$ cat src/rtl/fetch_queue.sv
// fetch_queue: circular FIFO of {pc, instr} pairs between IF and ID, with flush on redirect.
module fetch_queue #(
  parameter int DEPTH = 4,
  localparam int CW = $clog2(DEPTH) + 1
) (
  input  logic          clk,
  input  logic          reset,
  input  logic          push_valid,
  input  logic [31:0]   push_pc,
  input  logic [31:0]   push_instr,
  output logic          push_ready,
  input  logic          pop_ready,
  output logic          pop_valid,
  output logic [31:0]   pop_pc,
  output logic [31:0]   pop_instr,
  input  logic          flush,
  output logic [CW-1:0] count
);
  localparam int AW = $clog2(DEPTH);
  localparam logic [CW-1:0] FULL = CW'(DEPTH);
  logic [63:0]   mem [DEPTH];
  logic [AW-1:0] rd_ptr, wr_ptr;
  logic          push_fire, pop_fire;
  assign push_ready = count != FULL;
  assign pop_valid  = count != '0;
  assign push_fire  = push_valid & push_ready;
  assign pop_fire   = pop_ready & pop_valid;
  // Empty head presents a nop bubble so stale array contents never leak to ID.
  assign pop_pc     = pop_valid ? mem[rd_ptr][63:32] : '0;
  assign pop_instr  = pop_valid ? mem[rd_ptr][31:0]  : '0;
  always_ff @(posedge clk) begin
    if (!reset || flush) begin
      rd_ptr <= '0;
      wr_ptr <= '0;
      count  <= '0;
    end else begin
      if (push_fire) wr_ptr <= wr_ptr + 1'b1;
      if (pop_fire) rd_ptr <= rd_ptr + 1'b1;
      count <= count + CW'(push_fire) - CW'(pop_fire);
    end
  end
  always_ff @(posedge clk)
    if (reset && !flush && push_fire) mem[wr_ptr] <= {push_pc, push_instr};
endmodule

$ cat config.mk
export PLATFORM = ihp-sg13g2
export DESIGN_NAME = fetch_queue
export DESIGN_NICKNAME = d
export VERILOG_FILES = /design/src/rtl/fetch_queue.sv
export SDC_FILE = /design/constraint.sdc
export NUM_CORES = 1
export LEC_CHECK = 0
export ABC_AREA = 1
export ABC_CLOCK_PERIOD_IN_PS = 2300
export BUFFER_PORTS_ARGS = -buffer_cell sg13g2_buf_2
export CORE_UTILIZATION = 45
export DETAILED_ROUTE_END_ITERATION = 8
export GPL_ROUTABILITY_DRIVEN = 0
export PLACE_DENSITY = 0.73
export SLEW_MARGIN = 15
export SYNTH_ARGS = -nofsm -noshare
export SYNTH_HDL_FRONTEND = slang
export SYNTH_SLANG_ARGS = --single-unit
$ cat constraint.sdc
create_clock -name clk -period 2.3 [get_ports clk]
set_input_delay 0.23 -clock clk [delete_from_list [all_inputs] [get_ports clk]]
set_output_delay 0.23 -clock clk [all_outputs]
set_load 0.05 [all_outputs]
==> summary.txt, run 1 <==
Finish
  – FF/Latch Area: 0.0130 mm2
  – Non-filler instance count after layout: 1963
  – Design Area, Final: 0.0283 mm2
  – Layout Nets: 2026
  – Area of the multi-input gates: 0.00806 mm2
  – Synth-to-layout area growth: 20.6%
  – Fillers: 2909
  – Layout cell share with drive strength beyond 1: 0.111
  – # diodes: 0

Timing
  – Fmax: 535 MHz
  – Fin. Hold Viols: 0
  – Final worst-path cycle share: 0.813
  – Final Max Tran Viols: 0
  – Least-Margin Pin Slew: 473 ps
  – Max-fanout violation count: 0
  – Sum Neg Setup Slack: 0 ps
  – RSZ-0062 raised after global routing: false
  – Min Tclk post-route: 1870 ps
  – Clock Skew: 8.63 ps
  – Final setup viols: 0
  – Max-slew headroom: 0.811

Floorplanning
  – Die Span Y: 263 um
  – Core Region: 0.0517 mm2
  – I/O pin count: 138
  – Tap cells: 0
  – Starting Density: 0.454
  – Die W: 263 um
  – Row Count: 60
  – Die Area: 0.0694 mm2

Status
  – Status: finished, final reports clean

Route
  – Routed wire length: 43800 um
  – Wire per inst: 22.3 um
  – Routed vias: 10400
  – Final antenna-violating net count: 0
  – Routed vias/inst: 5.32
  – DRC: 0
  – Iter 0 DRT Violations: 463
  – DR pass1 iterations: 4

Clock tree
  – Postcts setup bufs: 0
  – Hold-fix buffers at CTS: 0
  – CTS sink count: 265
  – # H-tree levels: 3
  – CTS resizes: 0
  – Clock root cell: buf_8
  – CTS tree: done
  – Worst-Skew Late Latency: 310 ps
  – Total CTS buffers: 43
  – Worst-path clk slew: 30 ps
  – Max clock buf depth: 3

Global routing
  – Total GRT Usage: 0.0824
  – Total grt overflow: 0
  – Global-route wire length before repair: 69200 um
  – Vias in the first global route: 10800
  – Initial antenna violation count: 0
  – Largest net degree at the start of global routing: 9

Yosys
  – Primary FF master, synth: dfrbpq_1
  – Synth Area per Inst: 16.2 um2
  – Netlist cell types: 23
  – Synth warn: 1
  – Post-synth top area cell: dfrbpq_1
  – Simple-Gate Fraction of Synth Area: 0.168
  – XOR/XNOR Fraction of Synth Area: 0.000618
  – Number of synthesized register bits: 265
  – Yosys top cell area share: 0.553
  – Top cells by area, synth: dfrbpq_1 (55%), o21ai_1 (12%), nand2_1 (8.2%)
  – Mux cell area share after synthesis: 0
  – Most common cell in the netlist: o21ai_1
  – Mapped cell area: 0.0235 mm2
  – Most instantiated cells after synthesis: o21ai_1 (322), nand2_1 (267), dfrbpq_1 (265)
  – Combinational family with the most area after synthesis: compound AO/OA/AOI/OAI gates
  – Compound-cell area share of the yosys netlist: 0.174
  – Seq/Total Area, Yosys: 0.553
  – Post-Syn Instances: 1451

Pwr
  – Pwr/cell area: 441 mW/mm2
  – Static leakage: 1610 nW
  – VDD IR max: 0.0224 V

Setup path
  – Kind of critical path: reg -> out
  – Crit path launch type: flop
  – Bufs and invs on worst path: 6
  – Crit Path Max Fanout: 8
  – Reg-to-reg slack, setup: 760 ps
  – Crit path max-delay cell type: buf_1
  – Crit path max-delay family: buffers and inverters
  – Critical Path, Cell by Cell: inv_1 -> buf_2 -> buf_1 -> buf_1 -> buf_1 -> o21ai_1 -> a21oi_1 -> buf_2
  – CP Capture Type: output port
  – Crit path largest cell delay: 190 ps
  – Data arrival, critical path: 1640 ps
  – Most frequent CP cell: buf_1
  – Required @ worst endpoint: 2070 ps

Job
  – Max_cap viols: 0

Worst hold path
  – Hold Crit Class: in -> reg

Placed design
  – Post-Place Cells: 1912
  – Port bufs: 137
  – DP HPWL: 34100 um
  – Placed Area: 0.0263 mm2
-- report_power, final --
group | internal (W) | switching, W
combinational | 0.000446 | 0.000643
sequential | 0.00697 | 0.000178
clock | 0.00287 | 0.00140
-- tightest hold or removal path, cell delays in order --
cell	delay, ps
buf_2	60
nor2b_2	60
nand2_1	50
nor2_1	30
-- logic make-up (layout without fill, tap and decap cells) --
logic type,count (synthesis),after routing
buffers and inverters,246,494
AO/OA/AOI/OAI,451,451
flip-flops,265,265
other,1,265
AND/OR/NAND/NOR,487,487
XOR/XNOR,1,1
-- area by class of cell --
class                           count  area share
Sequential cell                   265       0.458
Timing Repair Buffer              303      0.0890
Multi-Input combinational cell    939       0.284
Inverter                          140      0.0272
Clock buffer                       50      0.0731
Tie cell                          265      0.0679
Clock inverter                      1    0.000192
-- state kept, by name, summed over array words and instances, names as in the netlist, named ones only --
name	count
count	3
mem	256
rd_ptr	2
wr_ptr	2
-- stage by stage --
step / util / power (W) / hold WS [ps] / worst slack [ps]
after floorplan: - / 0.00796 / 264 / 798
after global placement: 0.508 / 0.00824 / 274 / 639
after detailed placement: 0.508 / 0.00828 / 279 / 594
after CTS: 0.548 / 0.0126 / 143 / 400
after global routing: 0.548 / 0.0129 / 142 / 228
final: 0.548 / 0.0125 / 162 / 431
-- metal layers --
metal / part of all wire / track usage / wire, um
Metal2: 0.55 / 0.203 / 24000
Metal3: 0.44 / 0.132 / 19100
Metal4: 0.018 / 0.000622 / 769
Metal5: 0.000046 / 0 / 2
-- final timing paths --
check              from             to  depth (start not counted)
min reg2reg  mem[1][34]     mem[1][34]                          2
min               flush       count[1]                          4
max                flop  pop_instr[13]                          8
max reg2reg    count[0]     mem[2][61]                          6
-- layout by cell type, fill, tap and decap left out, types with 3 or more instances in the layout --
cell type / count
o21ai_1: 322
nand2_1: 267
dfrbpq_1: 265
tiehi: 265
buf_1: 151
buf_2: 147
inv_1: 139
a21oi_1: 128
nand2b_1: 128
nand3_1: 68
buf_16: 41
buf_8: 11
nand2_2: 8
nor2_1: 5
nor3_1: 4
nor2_2: 3
nor2b_1: 3
buf_4: 3
No activity file was read; power rests on OpenSTA's default activity.
==> run 2: changes to the inputs <==
--- a/config.mk
+++ b/config.mk
@@ -6,12 +6,12 @@
 export NUM_CORES = 1
 export LEC_CHECK = 0
 export ABC_AREA = 1
-export ABC_CLOCK_PERIOD_IN_PS = 2300
+export ABC_CLOCK_PERIOD_IN_PS = 1700
 export BUFFER_PORTS_ARGS = -buffer_cell sg13g2_buf_2
 export CORE_UTILIZATION = 45
 export DETAILED_ROUTE_END_ITERATION = 8
 export GPL_ROUTABILITY_DRIVEN = 0
-export PLACE_DENSITY = 0.73
+export PLACE_DENSITY = 0.76
 export SLEW_MARGIN = 15
 export SYNTH_ARGS = -nofsm -noshare
 export SYNTH_HDL_FRONTEND = slang
==> constraint.sdc (replaced) <==
create_clock -name clk -period 1.7 [get_ports clk]
set_input_delay 0.17 -clock clk [delete_from_list [all_inputs] [get_ports clk]]
set_output_delay 0.17 -clock clk [all_outputs]
set_load 0.05 [all_outputs]
==> summary.txt, run 2 (same netlist as run 1, synthesis figures left out) <==
Status
  – Status: finished, final reports clean

Timing
  – Final worst-path cycle share: 0.932
  – Worst setup margin: 115 ps
  – Least-Margin Pin Slew: 241 ps
  – Max-fanout violation count: 0
  – Sum Neg Setup Slack: 0 ps
  – Final hold slack: 97.4 ps
  – Fin. Hold Viols: 0
  – Final setup viols: 0
  – Fmax: 631 MHz
  – Max-slew headroom: 0.904
  – Final Max Tran Viols: 0
  – Clock Skew: 10.6 ps
  – Min Tclk post-route: 1590 ps

Floorplanning
  – Die W: 263 um
  – Starting Density: 0.454
  – Row Count: 60
  – Tap cells: 0
  – I/O pin count: 138
  – Core Region: 0.0517 mm2
  – Die Area: 0.0694 mm2
  – Die Span Y: 263 um

Pwr
  – Static leakage: 1600 nW
  – Combinational power share: 0.089
  – Pwr/cell area: 591 mW/mm2
  – Switching part of the total: 0.178
  – VDD IR max: 0.0199 V
  – Internal Pwr Total: 0.0139 W
  – Switch Pwr: 0.00301 W
  – Clock network power share: 0.341
  – Sequential share of power: 0.571

Placed design
  – Dpl ws: 262 ps
  – Placed Area: 0.0264 mm2
  – DP HPWL: 33200 um
  – Port bufs: 137
  – Post-Place Cells: 1921

Finish
  – Non-filler instance count after layout: 1972
  – Highest-count cells in the layout ignoring fill and taps: o21ai_1 (322), nand2_1 (267), tiehi (265), dfrbpq_1 (264), buf_2 (154)
  – Most common cell after layout, fill and taps aside: o21ai_1
  – Layout cell share with drive strength beyond 1: 0.126
  – Layout Nets: 2035
  – Fillers: 2880
  – Synth-to-layout area growth: 21.9%
  – Regs by FF count: mem (256), count (3)
  – # diodes: 0
  – Design Area, Final: 0.0286 mm2
  – Largest register FFs: 256
  – Biggest register: mem

Clock tree
  – Clock root cell: buf_8
  – CTS tree: done
  – Worst-path clk slew: 30 ps
  – Worst-Skew Late Latency: 310 ps
  – # H-tree levels: 3
  – Max clock buf depth: 3
  – Total CTS buffers: 43
  – CTS sink count: 265

Global routing
  – Vias in the first global route: 10800
  – Largest net degree at the start of global routing: 9
  – Total grt overflow: 0
  – Total GRT Usage: 0.0819
  – Initial antenna violation count: 0
  – Global-route wire length before repair: 68900 um

Route
  – Iter 0 DRT Violations: 522
  – DRC: 0
  – Routed vias: 10600
  – DR pass1 iterations: 5
  – Routed wire length: 43700 um
  – Wire per inst: 22.1 um
  – Final antenna-violating net count: 0
  – Routed vias/inst: 5.40

Setup path
  – Worst reg2reg path depth: 9
  – CP Capture Type: output port
  – Required @ worst endpoint: 1530 ps
  – Crit Path Max Fanout: 8
  – Kind of critical path: reg -> out
  – Crit path launch type: flop
  – Data arrival, critical path: 1420 ps

Worst hold path
  – Hold Crit Class: in -> reg
  – Worst Hold Path Cells: 4

Job
  – Max_cap viols: 0
[run 2: power by group through the flow]
stage               logic [W]  clock network [W]  registers, W
CTS                   0.00147            0.00583       0.00966
finish                0.00150            0.00577       0.00966
global route          0.00167            0.00606       0.00971
floorplan             0.00113                  0       0.00964
global placement      0.00142                  0       0.00970
detailed placement    0.00146                  0       0.00973
[run 2: area by class of cell]
type,count,area (um2),share of cell area
clock inverters,1,5.44,0.000190
multi-input cells,939,8070,0.282
clock buffers,50,2070,0.0724
flip-flops and latches,265,13000,0.453
repair buffers,312,2800,0.0978
tie cells,265,1920,0.0672
inverters,140,778,0.0272
[run 2: through the flow]
stage | util | total power, W
after floorplan | - | 0.0108
after CTS | 0.551 | 0.0170
after detailed placement | 0.511 | 0.0112
after global routing | 0.554 | 0.0174
final | 0.554 | 0.0169
after global placement | 0.511 | 0.0111
[run 2: worst paths after layout]
path | startpoint | endpoint | slack (ps)
worst min register to register | mem[2][36] | mem[2][36] | 290
worst max register to register | count[0] | mem[3][61] | 330
worst min-delay path | flush | count[1] | 100
worst max-delay path | flop | pop_pc[21] | 110
[run 2: routing by layer]
metal | up-vias | wire length [um] | GRT usage
Metal2 | 4761 | 24300 | 0.210
Metal4 | 0 | 971 | 0.000373
Metal5 | - | 0 | 0
Metal3 | 187 | 18400 | 0.126
Metal1 | 5696 | - | -
[run 2: worst max-delay path: stages, from the launching register on]
cell	delay, ps
dfrbpq_2	230
inv_2	60
buf_2	120
buf_1	100
buf_1	140
nand2b_1	70
nand3_1	90
a21oi_1	120
buf_2	170
[run 2: timing repair]
item,CTS,global route
endpoints found under the setup margin,50,44
hold endpoints to repair,0,0
resized for setup,7,30
pin swaps,0,0
hold buffers,0,0
setup buffers,0,0
